--- config.mk ---
export PLATFORM = ihp-sg13g2
export DESIGN_NAME = rf_write_arbiter
export DESIGN_NICKNAME = d
export VERILOG_FILES = /design/src/rtl/rf_write_arbiter.sv
export SDC_FILE = /design/constraint.sdc
export NUM_CORES = 1
export LEC_CHECK = 0
export BUFFER_PORTS_ARGS = -buffer_cell sg13g2_buf_4
export CORE_ASPECT_RATIO = 1.75
export CORE_UTILIZATION = 45
export DETAILED_ROUTE_END_ITERATION = 10
export PLACE_DENSITY_LB_ADDON = 0.08
export SLEW_MARGIN = 0
export SYNTH_ARGS = -nofsm -noshare
export SYNTH_HDL_FRONTEND = slang
export SYNTH_SLANG_ARGS = --single-unit
--- constraint.sdc ---
create_clock -name CLK -period 1.24 [get_ports CLK]
set_input_delay 0 -clock CLK [delete_from_list [all_inputs] [get_ports CLK]]
set_output_delay 0 -clock CLK [all_outputs]
set_load 0.01 [all_outputs]
--- src/rtl/rf_write_arbiter.sv ---
// Round-robin arbiter for the register-file write port, with one registered
// output stage and a sequenced full-file clear.
module rf_write_arbiter #(
    parameter int DATA_WIDTH = 32,
    parameter int ADDR_WIDTH = 5,
    parameter bit R0_PROTECT = 1'b1
) (
    input  logic                  CLK,
    input  logic                  RESET,
    input  logic                  REQ0_VALID,
    input  logic [ADDR_WIDTH-1:0] REQ0_ADDR,
    input  logic [DATA_WIDTH-1:0] REQ0_DATA,
    output logic                  REQ0_READY,
    input  logic                  REQ1_VALID,
    input  logic [ADDR_WIDTH-1:0] REQ1_ADDR,
    input  logic [DATA_WIDTH-1:0] REQ1_DATA,
    output logic                  REQ1_READY,
    input  logic                  STALL,
    input  logic                  CLR_REQ,
    output logic                  RF_WE,
    output logic [ADDR_WIDTH-1:0] RF_WADDR,
    output logic [DATA_WIDTH-1:0] RF_WDATA,
    output logic                  GRANT_ID,
    output logic                  BUSY,
    output logic                  CLR_DONE
);

    typedef enum logic [0:0] {
        ST_RUN   = 1'b0,
        ST_CLEAR = 1'b1
    } state_t;

    localparam logic [ADDR_WIDTH-1:0] ZERO_ADDR = '0;
    localparam logic [ADDR_WIDTH-1:0] LAST_ADDR = '1;
    localparam logic [ADDR_WIDTH-1:0] ONE_ADDR  = ADDR_WIDTH'(1);
    localparam logic [DATA_WIDTH-1:0] ZERO_DATA = '0;

    state_t                  state_q, state_d;
    logic                    pend_q, pend_d;
    logic [ADDR_WIDTH-1:0]   cnt_q, cnt_d;
    logic                    prio_q, prio_d;
    logic                    rf_we_q, rf_we_d;
    logic [ADDR_WIDTH-1:0]   rf_waddr_q, rf_waddr_d;
    logic [DATA_WIDTH-1:0]   rf_wdata_q, rf_wdata_d;
    logic                    grant_q, grant_d;
    logic                    clr_done_q, clr_done_d;
    logic                    busy_q, busy_d;

    logic                    stage_free_s;
    logic                    stage_consumed_s;
    logic                    accept_ok_s;
    logic                    req0_ready_s;
    logic                    req1_ready_s;
    logic [ADDR_WIDTH-1:0]   sel_addr_s;
    logic [DATA_WIDTH-1:0]   sel_data_s;

    assign stage_free_s     = ~rf_we_q | ~STALL;
    assign stage_consumed_s = rf_we_q & ~STALL;
    // READY is forced low while RESET is asserted so nothing handshakes during reset.
    assign accept_ok_s      = RESET & (state_q == ST_RUN) & ~pend_q & stage_free_s;
    assign req0_ready_s     = accept_ok_s & REQ0_VALID & (~REQ1_VALID | (prio_q == 1'b0));
    assign req1_ready_s     = accept_ok_s & REQ1_VALID & (~REQ0_VALID | (prio_q == 1'b1));
    assign sel_addr_s       = req1_ready_s ? REQ1_ADDR : REQ0_ADDR;
    assign sel_data_s       = req1_ready_s ? REQ1_DATA : REQ0_DATA;

    // State register and all sequential datapath state.
    always_ff @(posedge CLK) begin
        if (!RESET) begin
            state_q    <= ST_RUN;
            pend_q     <= 1'b0;
            cnt_q      <= ZERO_ADDR;
            prio_q     <= 1'b0;
            rf_we_q    <= 1'b0;
            rf_waddr_q <= ZERO_ADDR;
            rf_wdata_q <= ZERO_DATA;
            grant_q    <= 1'b0;
            clr_done_q <= 1'b0;
            busy_q     <= 1'b0;
        end else begin
            state_q    <= state_d;
            pend_q     <= pend_d;
            cnt_q      <= cnt_d;
            prio_q     <= prio_d;
            rf_we_q    <= rf_we_d;
            rf_waddr_q <= rf_waddr_d;
            rf_wdata_q <= rf_wdata_d;
            grant_q    <= grant_d;
            clr_done_q <= clr_done_d;
            busy_q     <= busy_d;
        end
    end

    // Next-state: clear request capture, entry into CLEAR once the stage drains, clear counter.
    always_comb begin
        state_d = state_q;
        pend_d  = pend_q;
        cnt_d   = cnt_q;
        case (state_q)
            ST_RUN: begin
                if (pend_q) begin
                    if (stage_free_s) begin
                        state_d = ST_CLEAR;
                        pend_d  = 1'b0;
                        cnt_d   = ZERO_ADDR;
                    end else begin
                        state_d = ST_RUN;
                    end
                end else if (CLR_REQ) begin
                    pend_d = 1'b1;
                end else begin
                    pend_d = 1'b0;
                end
            end
            ST_CLEAR: begin
                // cnt_q tracks the address held in the stage; advance only when it is consumed.
                if (stage_consumed_s) begin
                    if (cnt_q == LAST_ADDR) begin
                        state_d = ST_RUN;
                    end else begin
                        cnt_d = cnt_q + ONE_ADDR;
                    end
                end else begin
                    cnt_d = cnt_q;
                end
            end
            default: begin
                state_d = ST_RUN;
                pend_d  = 1'b0;
                cnt_d   = ZERO_ADDR;
            end
        endcase
    end

    // Output stage load: accepted request in RUN, zero writes in CLEAR, hold on stall.
    always_comb begin
        prio_d     = prio_q;
        rf_we_d    = rf_we_q;
        rf_waddr_d = rf_waddr_q;
        rf_wdata_d = rf_wdata_q;
        grant_d    = grant_q;
        clr_done_d = 1'b0;
        case (state_q)
            ST_RUN: begin
                if (req0_ready_s | req1_ready_s) begin
                    prio_d     = ~req1_ready_s;
                    rf_waddr_d = sel_addr_s;
                    rf_wdata_d = sel_data_s;
                    grant_d    = req1_ready_s;
                    rf_we_d    = ~(R0_PROTECT && (sel_addr_s == ZERO_ADDR));
                end else if (stage_consumed_s) begin
                    rf_we_d = 1'b0;
                end else begin
                    rf_we_d = rf_we_q;
                end
            end
            ST_CLEAR: begin
                if (stage_free_s) begin
                    if (stage_consumed_s && (cnt_q == LAST_ADDR)) begin
                        rf_we_d    = 1'b0;
                        clr_done_d = 1'b1;
                    end else begin
                        rf_we_d    = 1'b1;
                        rf_waddr_d = cnt_d;
                        rf_wdata_d = ZERO_DATA;
                        grant_d    = 1'b0;
                    end
                end else begin
                    rf_we_d = rf_we_q;
                end
            end
            default: begin
                rf_we_d = 1'b0;
            end
        endcase
        busy_d = pend_d | (state_d == ST_CLEAR);
    end

    assign REQ0_READY = req0_ready_s;
    assign REQ1_READY = req1_ready_s;
    assign RF_WE      = rf_we_q;
    assign RF_WADDR   = rf_waddr_q;
    assign RF_WDATA   = rf_wdata_q;
    assign GRANT_ID   = grant_q;
    assign BUSY       = busy_q;
    assign CLR_DONE   = clr_done_q;

endmodule

== Word-level counts from Yosys, hierarchy flattened ==
Index checks and enable logic that the tools add are counted.
Cells by class
  add/sub/neg operators: 1
  equal/unequal tests: 5
  muxes and demuxes: 34
  bitwise gates (word level): 22
  reductions and logical operators: 6
Operators by type and width (number)
  $mux 32: 4
  $pmux 32 s2: 1
  $mux 5: 8
  $pmux 5 s2: 2
  $mux 1: 16
  $not 1->1: 9
  $and 1x1->1: 8
  $pmux 1 s2: 3
  $reduce_and 3->1: 2
  $add 5x1->5 const B: 1
  $eq 5x5->1 const B: 1
  $logic_not 5->1: 1
  $or 1x1->1: 5
  $ne 2x1->1 const B: 2
  $reduce_and 2->1: 2
  $ne 3x2->1 const B: 1
  $ne 2x2->1 const B: 1
  $logic_and 1x1->1: 1
Word-level totals
  bits in registers: 49
  input bits: 80
  logic and storage cells: 78

== Longest topological paths before layout ==
Gate-level depths: netlist (run 1).
  word-level depth: 11
  depth in mapped cells: 8
  mapped depth without buffers: 5

== Least setup slack after synthesis (run 1) ==
No wires, ideal clock.
  path kind: flip-flop to flip-flop
  start: register rf_we_q, in the netlist RF_WE
  end: register rf_wdata_q[12], in the netlist RF_WDATA[12]
  setup time: 0.126 ns
  data arrival time: 0.951 ns
  setup slack: 0.164 ns
  stages on the path, launching flop included: 8
  buffers on the path: 2
  period minus slack after synthesis: 1.076 ns
  cells stage by stage: dfrbpq_1 > nand2_1 > nand4_1 > buf_1 > buf_2 > mux2_1 > nor2b_1 > nor3_1
On the way
  longest elaborated chain between the ends: 8
RTL lines
  start: declaration: line 42  | logic rf_we_q, rf_we_d;
  start signal: assignment: line 84  | rf_we_q <= rf_we_d;
  $not 1->1: line 57  | assign stage_free_s = ~rf_we_q | ~STALL;
  $or 1x1->1: line 57
  $and 1x1->1: line 60  | assign accept_ok_s = RESET & (state_q == ST_RUN) & ~pend_q & stage_free_s;
  $and 1x1->1 (on tied branches) (2 in a row): line 62, 61
  $mux 32 / $or 1x1->1 (equally long branches): line 64, 144
  $mux 32 / $ne 2x1->1 (equally long branches)
  $pmux 32 s2 / $reduce_and 3->1 (equally long branches)
  end signal: assignment: line 86  | rf_wdata_q <= rf_wdata_d;
  end: declaration: line 44  | logic [DATA_WIDTH-1:0] rf_wdata_q, rf_wdata_d;
Parallel ways exist; a longest one is shown, timed or not. The select of a mux whose other input is x is not followed.
A chain may end at the register's enable or synchronous reset.

== Worst setup path in the final report (run 1) ==
  start: register state_q
  end: register rf_wdata_q[29], in the netlist RF_WDATA[29]
On the way
  longest elaborated chain between the ends: 9
RTL lines
  start: declaration: line 38  | state_t state_q, state_d;
  start signal: assignment: line 80  | state_q <= state_d;
  $not 1->1 (no line)
  $and 1x1->1 (3 in a row): line 60
  $and 1x1->1 (on tied branches) (2 in a row): line 62, 61
  $mux 32 / $or 1x1->1 (equally long branches): line 64, 144
  $mux 32 / $ne 2x1->1 (equally long branches)
  $pmux 32 s2 / $reduce_and 3->1 (equally long branches)
Parallel ways exist; a longest one is shown, timed or not. The select of a mux whose other input is x is not followed.

==> flow_summary_export.csv, run 1 <==
group,metric,value,unit
placed_design,io_buffers,122,
layout,finalNonFillerCells,556,
clock_tree,clkSlewWorstSetupHoldPaths,0.04,ns
layout,antenna_cells,0,
timing,setup_viol,0,
yosys,syn_inst,341,
placed_design,place_inst,533,
detailed_routing,wl_metal2,8.082,mm
global_route,grt_pass1_vias,2940,
clock_tree,ctsLongestPathBuffers,2,
timing,finalClockSkew,0.006490,ns
global_route,grt_pass1_wl,20.10,mm
setup_path,required,1.28,ns
floorplan,tap_cells,0,
global_route,antenna_found_initial,0,
floorplan,die-area,0.02110,mm^2
setup_path,timing_worst_setup_path_type,"reg -> reg",
layout,syn_to_final_growth,48.56,%
yosys,synth-seq-cells,49,
yosys,ys_warn_count,1,
setup_path,worst_path_max_delay_cell,"dfrbpq_1",
detailed_routing,vias,2947,
setup_path,path_max_fanout,7,
timing,timing.fmax,0.8458,GHz
timing,finalHoldViolCount,0,
global_route,grt_max_degree,9,
timing,min_period,1.182,ns
global_route,overflow,0,
yosys,synth_area_leaders,"dfrbpq_1 (45%), mux2_1 (12%), nor2b_1 (11%), nor3_1 (6.3%), nor2_1 (5.5%)",
yosys,seq_area_frac_synth,0.4471,
setup_path,cp_num_buf_inv,3,
detailed_routing,wl_metal3,4.835,mm
outcome,status,"finished, final reports clean",
floorplan,dieWidth,117.6,um
job,max-cap-violations,0,
timing,tightest_slew,0.1920,ns
detailed_routing,detail-route-antenna-nets,0,
timing,finalSetupTns,0,ns
pwr,p_per_area,556.9,mW/mm^2
timing,finalCritPeriodShare,0.9535,
floorplan,core,0.01148,mm^2
clock_tree,cts_sinks,49,
timing,maxSlewViolCount,0,
detailed_routing,drtPass1Iterations,4,
floorplan,ios,123,
min_path,hold_class,"in -> reg",
floorplan,rows,37,
yosys,synth.avg_cell_area,15.74,um^2
detailed_routing,routedWlPerCell,24.04,um
setup_path,cp_top_family,"simple AND/OR/NAND/NOR gates",
timing,drv_fanout,0,
clock_tree,cts_tree,"built",
pwr,total_power,4442,uW
global_route,grt_usage,0.08734,
pwr,irDropWorstVdd,9.870,mV
detailed_routing,drt_wl_total,13.37,mm
clock_tree,cts-hold-fix-buffers,0,
layout,drive_gt1_frac,0.2968,
yosys,syn_area,0.005369,mm^2
setup_path,crit_path_end_kind,"flop",
setup_path,worstPathArrival,1.22,ns
setup_path,timing.critical_path.mode_cell,"buf_1",
clock_tree,numCtsBuffers,9,
setup_path,critPathLaunchType,"flop",
yosys,yosys.cell_types.count,28,
yosys,synth_top_cell_by_area,"dfrbpq_1",
floorplan,die_y,179.5,um
clock_tree,h-tree-depth,3,
yosys,synth_top_cell_area_share,0.4471,
detailed_routing,drc,0,
floorplan,start_util,0.4677,
placed_design,dpl.hpwl,11.05,mm
setup_path,path_cells,"nor2_2 -> nand4_1 -> o21ai_1 -> buf_4 -> buf_1 -> buf_1 -> nor2_1 -> nor3_1",
layout,fin_nets,631,
clock_tree,cts-root-buf,"buf_8",
pwr,power.static_leakage,0.2730,uW
placed_design,place_congestion,0.5580,
detailed_routing,wl_metal4,447,um
timing,relSlewSlack,0.9234,
detailed_routing,viasPerCell,5.300,
setup_path,r2r_slack,0.06,ns
clock_tree,insertion_delay,0.18,ns
detailed_routing,drt_iter0_markers,183,
setup_path,slowest_delay,0.20,ns
[cell families after synthesis]
kind of cell | count (synthesis) | share of synthesized area
xor gates and xnor gates | 1 | 0.002704
other | 1 | 0.001352
and+or+nand+nor | 187 | 0.3065
AOI/OAI and AO/OA | 34 | 0.06148
DFF | 49 | 0.4471
muxes | 35 | 0.1183
buffers and inverters | 34 | 0.06252
[state kept, by name, indices dropped and copies added, names as in the netlist]
signal,count
state_q,1
BUSY,1
GRANT_ID,1
CLR_DONE,1
RF_WDATA,32
pend_q,1
RF_WADDR,5
prio_q,1
RF_WE,1
cnt_q,5
[cells in the mapped netlist]
cell type and count:
nor2b_1 66, dfrbpq_1 49, nor2_1 41, nor3_1 37, mux2_1 35, o21ai_1 15
buf_1 13, a21oi_1 12, nand2_1 12, inv_1 8, nand4_1 6, and2_1 5
buf_2 5, or2_1 5, a22oi_1 4, and3_1 4, buf_4 4, buf_8 4
nor4_1 4, a221oi_1 2, nand2b_1 2, nand3_1 2, a21o_1 1, nand3b_1 1
nor2_2 1, nor3_2 1, tiehi 1, xnor2_1 1
[metrics by stage]
stage	hold slack, ns	instance area [um^2]	util	worst slack [ns]
6_report	0.01666	7976	0.6948	0.05762
5_1_grt	0.01306	7976	0.6948	-0.03770
4_1_cts	0.006125	7855	0.6842	0.001723
3_5_place_dp	0.1982	7590	0.6611	-0.01104
3_3_place_gp	0.1957	7590	0.6611	0.06082
2_1_floorplan	0.08202	5717	-	0.1637
[cells in the final DEF (no fill, tap or decap), drive strengths merged, types with 6 or more instances in the layout]
master	Yosys	routed
a21oi	12	12
buf	26	186
dfrbpq	49	49
inv	8	15
mux2	35	35
nand2	12	12
nand4	6	6
nor2	42	42
nor2b	66	66
nor3	38	38
o21ai	15	15
tiehi	1	49
[report_power, final]
group | total, uW | switching, uW | internal (uW)
clock | 975 | 424 | 551
combinational | 1030 | 430 | 600
sequential | 2440 | 65.0 | 2370
[routing by layer]
| layer | vias up | track usage | share of wire |
|---|---|---|---|
| Metal5 | - | 0 | 0 |
| Metal4 | 0 | 0.001149 | 0.033 |
| Metal3 | 86 | 0.1114 | 0.36 |
| Metal2 | 1297 | 0.2579 | 0.60 |
| Metal1 | 1564 | - | - |
[worst paths after layout]
kind / startpoint / end / depth (start not counted)
setup / recovery: state_q / RF_WDATA[29] / 8
hold / removal: RESET / RF_WADDR[3] / 3
setup reg to reg: state_q / RF_WDATA[29] / 8
hold reg to reg: RF_WDATA[12] / RF_WDATA[12] / 2
[timing repair]
action                                  in CTS  in global routing
pin swaps                                    1                  5
gates resized for setup                      0                 24
endpoints found under the setup margin      19                 39
setup buffers                                1                  6
[worst min-delay path, delay by kind of cell]
kind,cells,cell delay (ns)
AO/OA/AOI/OAI,2,0.07
buffers and inverters,1,0.08
[final cells by class]
class                   instances  area, um^2
flip-flops and latches         49        2406
inverters                       8       43.55
clock buffers                   9       212.3
fillers                       595        3504
repair buffers                177        2270
tie cells                      49       355.6
clock inverters                 7       38.10
multi-input cells             257        2651
Power figures use the tool's default switching activity.
==> run 2, diff against run 1 <==
==> constraint.sdc (replaced) <==
create_clock -name CLK -period 1.35 [get_ports CLK]
set_input_delay 0 -clock CLK [delete_from_list [all_inputs] [get_ports CLK]]
set_output_delay 0 -clock CLK [all_outputs]
set_load 0.01 [all_outputs]
==> run 2 against run 1 <==
- maximum frequency decreased by 4.8%
- power decreased by 9.1%
- worst setup slack improved by 0.051 ns
- global-route usage decreased by 0.19 points
- non-clock buffer count decreased by 11
- wire length decreased by 3.9%
- critical path type unchanged
==> flow_summary_export.csv, run 2 (synthesized netlist as in run 1, its figures left out) <==
group,metric,value,unit
clock_tree,numCtsBuffers,9,
placed_design,dpl-instance-area,0.007501,mm^2
clock_tree,ctsLongestPathBuffers,2,
outcome,status,"finished, final reports clean",
detailed_routing,wl_metal4,493,um
detailed_routing,drt_wl_total,12.85,mm
global_route,overflow,0,
pwr,power_switching,821.7,uW
global_route,antenna_found_initial,0,
pwr,power.static_leakage,0.2776,uW
layout,largest_reg_flops,32,
timing,setup_viol,0,
min_path,hold_class,"in -> reg",
pwr,p_comb_frac,0.227,
timing,finalClockSkew,0.005358,ns
pwr,irDropWorstVdd,6.641,mV
min_path,min_path_cells,3,
layout,final_cell_mix,"buf_4 (127), nor2b_1 (66), dfrbpq_1 (49), tiehi (49), nor2_1 (41)",
clock_tree,cts_tree,"built",
floorplan,tap_cells,0,
clock_tree,cts-root-buf,"buf_8",
setup_path,path_cells,"nor2_2 -> nand4_1 -> o21ai_1 -> buf_2 -> buf_4 -> buf_1 -> nor2_1 -> nor3_1",
floorplan,ios,123,
pwr,p_clk_frac,0.219,
clock_tree,h-tree-depth,3,
detailed_routing,routedWlPerCell,23.58,um
pwr,pwr-share-seq,0.555,
pwr,p_int,3217,uW
detailed_routing,vias,2834,
global_route,grt_pass1_vias,2931,
detailed_routing,wl_metal3,4.551,mm
clock_tree,clkSlewWorstSetupHoldPaths,0.03,ns
layout,fin_nets,620,
floorplan,rows,37,
layout,antenna_cells,0,
setup_path,rr_worst_depth,8,
global_route,grt_pass1_wl,19.44,mm
setup_path,slowest_delay,0.22,ns
detailed_routing,drc,0,
layout,final_util,0.6823,
setup_path,worst_path_max_delay_cell,"dfrbpq_1",
timing,rsz0062_at_grt,"true",
detailed_routing,detail-route-antenna-nets,0,
floorplan,die_y,179.5,um
detailed_routing,viasPerCell,5.200,
min_path,min_to,"RF_WADDR[3]",
placed_design,place_congestion,0.5562,
setup_path,r2r_slack,0.11,ns
layout,final_common_cell,"buf_4",
placed_design,dpl.hpwl,10.90,mm
min_path,hp-start,"RESET",
timing,relSlewSlack,0.9213,
timing,finalCritPeriodShare,0.9196,
job,max-cap-violations,0,
timing,finalHoldViolCount,0,
floorplan,core,0.01148,mm^2
placed_design,io_buffers,122,
layout,drive_gt1_frac,0.2679,
setup_path,reg2reg_from,"pend_q",
timing,drv_fanout,0,
layout,design_area,0.007833,mm^2
layout,syn_to_final_growth,45.89,%
timing,maxSlewViolCount,0,
layout,fillers,616,
detailed_routing,drtPass1Iterations,4,
clock_tree,cts-hold-fix-buffers,0,
setup_path,required,1.40,ns
detailed_routing,drt_iter0_markers,149,
timing,min_period,1.241,ns
floorplan,die-area,0.02110,mm^2
global_route,grt_max_degree,9,
floorplan,dieWidth,117.6,um
clock_tree,cts_sinks,49,
timing,timing.fmax,0.8055,GHz
clock_tree,insertion_delay,0.18,ns
pwr,p_per_area,515.6,mW/mm^2
setup_path,critPathLaunchType,"flop",
setup_path,crit_path_end_kind,"flop",
global_route,grt_usage,0.08543,
floorplan,start_util,0.4677,
detailed_routing,wl_metal2,7.805,mm
setup_path,path_max_fanout,8,
setup_path,cp_top_family,"simple AND/OR/NAND/NOR gates",
setup_path,worstPathArrival,1.29,ns
setup_path,cp_num_buf_inv,3,
timing,tightest_slew,0.1972,ns
setup_path,worstReg2RegEnd,"RF_WDATA[3]",
pwr,p_sw_frac,0.2034,
setup_path,timing_worst_setup_path_type,"reg -> reg",
## run 2: changes by cell type in the layout (fill, tap and decap cells not counted), sizes merged
cell,change
buf,-11
## run 2: worst max-delay path by stage
stage	from	to	slack, ns	depth (start not counted)
floorplan	RF_WE	RF_WDATA[12]	0.27	7
global placement	cnt_q[4]	GRANT_ID	0.12	7
detailed placement	RF_WE	RF_WDATA[3]	0.05	8
CTS	RF_WE	RF_WDATA[3]	0.01	8
global route	pend_q	RF_WDATA[7]	-0.02	8
finish	pend_q	RF_WDATA[3]	0.11	8
## run 2: per-stage QoR
stage / hold slack (ns) / power (uW) / setup TNS [ns] / setup slack [ns] / std cells
3_5_place_dp: 0.1937 / 3158 / 0 / 0.04956 / 523
5_1_grt: 0.005605 / 4217 / -0.05733 / -0.02390 / 545
3_3_place_gp: 0.1955 / 3133 / 0 / 0.1215 / 523
6_report: 0.009130 / 4039 / 0 / 0.1086 / 545
4_1_cts: 0.00002717 / 4053 / 0 / 0.009953 / 539
2_1_floorplan: 0.08202 / 2729 / 0 / 0.2737 / 389
## run 2: layer usage
layer | vias up | part of all wire | track usage
Metal3 | 79 | 0.35 | 0.1092
Metal5 | - | 0 | 0
Metal4 | 0 | 0.038 | 0.002068
Metal1 | 1544 | - | -
Metal2 | 1211 | 0.61 | 0.2510
## run 2: worst reg2reg max path: cells and delay by family (launching register included)
family / cells / stage delay (ns)
compound gates: 1 / 0.11
buf+inv: 3 / 0.38
flops: 1 / 0.22
simple gates: 4 / 0.41
## run 2: layout make-up
type,count,area [um^2],share of cell area
multi-input combinational,257,2629,0.3357
sequential,49,2400,0.3065
timing repair buffer,166,2154,0.2750
tie,49,355.6,0.04540
clock buffer,9,212.3,0.02710
inverter,8,43.55,0.005559
clock inverter,7,38.10,0.004864
## run 2: power groups by stage
stage               clock network [uW]  logic [uW]  registers [uW]
finish                             883         915            2240
global route                       963        1000            2250
CTS                                909         902            2240
detailed placement                   0         898            2260
floorplan                            0         456            2270
global placement                     0         878            2260
## run 2: timing repair
action / in CTS / in global routing
pin swaps: 1 / 6
endpoints found under the setup margin: 2 / 35
setup buffers: 0 / 7
resized for setup: 0 / 10
==> run 3, diff against run 2 <==
--- a/config.mk
+++ b/config.mk
@@ -5,7 +5,7 @@
 export SDC_FILE = /design/constraint.sdc
 export NUM_CORES = 1
 export LEC_CHECK = 0
-export BUFFER_PORTS_ARGS = -buffer_cell sg13g2_buf_4
+export BUFFER_PORTS_ARGS = -buffer_cell sg13g2_buf_2
 export CORE_ASPECT_RATIO = 1.75
 export CORE_UTILIZATION = 45
 export DETAILED_ROUTE_END_ITERATION = 10
==> run 3 against run 2 <==
- power down 3.5%
- combinational power down 14%
- sequential share of layout area up 3.0 points
- maximum frequency down 1.7%
- clock power down 0.5%
- worst hold slack better by 0.015 ns
- non-clock buffer count down 1
- flip-flop and latch count unchanged
- design area down 8.9%
- worst setup slack worse by 0.022 ns
- first-iteration DRC count down 4.7%
- global-route usage down 0.24 points
- largest cell class unchanged
- largest power group unchanged
- highest routed layer unchanged
==> flow_summary_export.csv, run 3 (synthesized netlist as in run 1, its figures left out) <==
group,metric,value,unit
layout,fin_nets,619,
floorplan,rows,37,
layout,drive_gt1_frac,0.2776,
layout,final_common_cell,"buf_2",
layout,largest_reg_flops,32,
floorplan,dieWidth,117.6,um
timing,finalCritPeriodShare,0.9358,
detailed_routing,drt_iter0_markers,142,
placed_design,io_buffers,122,
detailed_routing,viasPerCell,5.200,
clock_tree,h-tree-depth,3,
pwr,total_power,3896,uW
layout,antenna_cells,0,
setup_path,critPathLaunchType,"flop",
min_path,hold_class,"in -> reg",
floorplan,tap_cells,0,
clock_tree,numCtsBuffers,9,
global_route,antenna_found_initial,0,
floorplan,core,0.01148,mm^2
timing,finalClockSkew,0.003520,ns
floorplan,ios,123,
detailed_routing,drtPass1Iterations,4,
detailed_routing,drc,0,
setup_path,worstPathArrival,1.31,ns
pwr,power.static_leakage,0.3044,uW
setup_path,timing_worst_setup_path_type,"reg -> reg",
layout,design_area,0.007138,mm^2
global_route,grt_pass1_vias,2876,
clock_tree,insertion_delay,0.17,ns
floorplan,die_y,179.5,um
layout,multi_input_area,0.002640,mm^2
clock_tree,cts-hold-fix-buffers,0,
clock_tree,clkSlewWorstSetupHoldPaths,0.03,ns
clock_tree,cts_sinks,49,
timing,drv_fanout,0,
clock_tree,ctsLongestPathBuffers,2,
timing,relSlewSlack,0.9266,
floorplan,die-area,0.02110,mm^2
timing,tightest_slew,0.1839,ns
global_route,grt_pass1_wl,19.06,mm
floorplan,start_util,0.4677,
job,max-cap-violations,0,
clock_tree,cts-root-buf,"buf_8",
setup_path,required,1.40,ns
pwr,irDropWorstVdd,8.707,mV
global_route,overflow,0,
detailed_routing,vias,2829,
timing,min_period,1.263,ns
timing,finalHoldViolCount,0,
placed_design,dpl.hpwl,10.51,mm
placed_design,place_congestion,0.5661,
layout,fillers,649,
timing,maxSlewViolCount,0,
layout,syn_to_final_growth,32.95,%
detailed_routing,drt_wl_total,12.54,mm
placed_design,dpl-instance-area,0.006846,mm^2
timing,rsz0062_at_grt,"true",
clock_tree,cts_tree,"built",
global_route,grt_max_degree,9,
layout,ff_latch_area,0.002402,mm^2
setup_path,r2r_slack,0.09,ns
timing,timing.fmax,0.7916,GHz
detailed_routing,detail-route-antenna-nets,0,
detailed_routing,routedWlPerCell,23.06,um
layout,final_cell_mix,"buf_2 (137), nor2b_1 (66), tiehi (49), dfrbpq_1 (48), nor2_1 (41)",
outcome,status,"finished, final reports clean",
setup_path,path_max_fanout,6,
global_route,grt_usage,0.08304,
setup_path,crit_path_end_kind,"flop",
timing,finalSetupTns,0,ns
pwr,p_per_area,545.9,mW/mm^2
timing,setup_viol,0,
-- run 3: final timing paths --
| kind | cells past startpoint | endpoint | startpoint |
|---|---|---|---|
| min reg2reg | 2 | RF_WDATA[17] | RF_WDATA[17] |
| max reg2reg | 7 | RF_WADDR[2] | RF_WE |
| max | 7 | RF_WADDR[2] | RF_WE |
| min | 2 | RF_WE | RESET |
-- run 3: layer usage --
metal / GRT usage / share of wire / wire, um
Metal5: 0 / 0 / 0
Metal3: 0.1089 / 0.37 / 4602
Metal2: 0.2422 / 0.61 / 7680
Metal4: 0 / 0.021 / 260
-- run 3: timing repair --
item | CTS | global route
resized for setup | 0 | 9
hold endpoints to repair | 0 | 0
endpoints found under the setup margin | 0 | 18
setup buffers | 0 | 2
-- run 3: power breakdown --
part | internal [uW] | switching, uW
clock network | 506 | 372
logic | 409 | 378
registers | 2180 | 53.1
total | 3090 | 803
-- run 3: final cells by class --
class	instances	area share
multi-input combinational	257	0.3699
sequential	49	0.3366
timing repair buffer	165	0.2026
tie	49	0.04982
clock buffer	9	0.02974
inverter	8	0.006101
clock inverter	7	0.005338
-- run 3: critical path, cell delays in order (launching register included) --
cell      delay [ns]
dfrbpq_1        0.22
nand3b_1        0.15
buf_1           0.10
buf_1           0.11
or2_1           0.17
xnor2_1         0.11
o21ai_1         0.16
o21ai_1         0.11
-- run 3: metrics by stage --
stage	setup WS, ns	utilization	std cells	hold slack (ns)
after floorplan	0.2737	-	389	0.08202
after global placement	0.07166	0.5963	526	0.2003
after detailed placement	0.08208	0.5963	526	0.2077
after CTS	0.02752	0.6181	542	0.01450
after global routing	-0.01333	0.6218	544	0.01601
final	0.08666	0.6218	544	0.02410
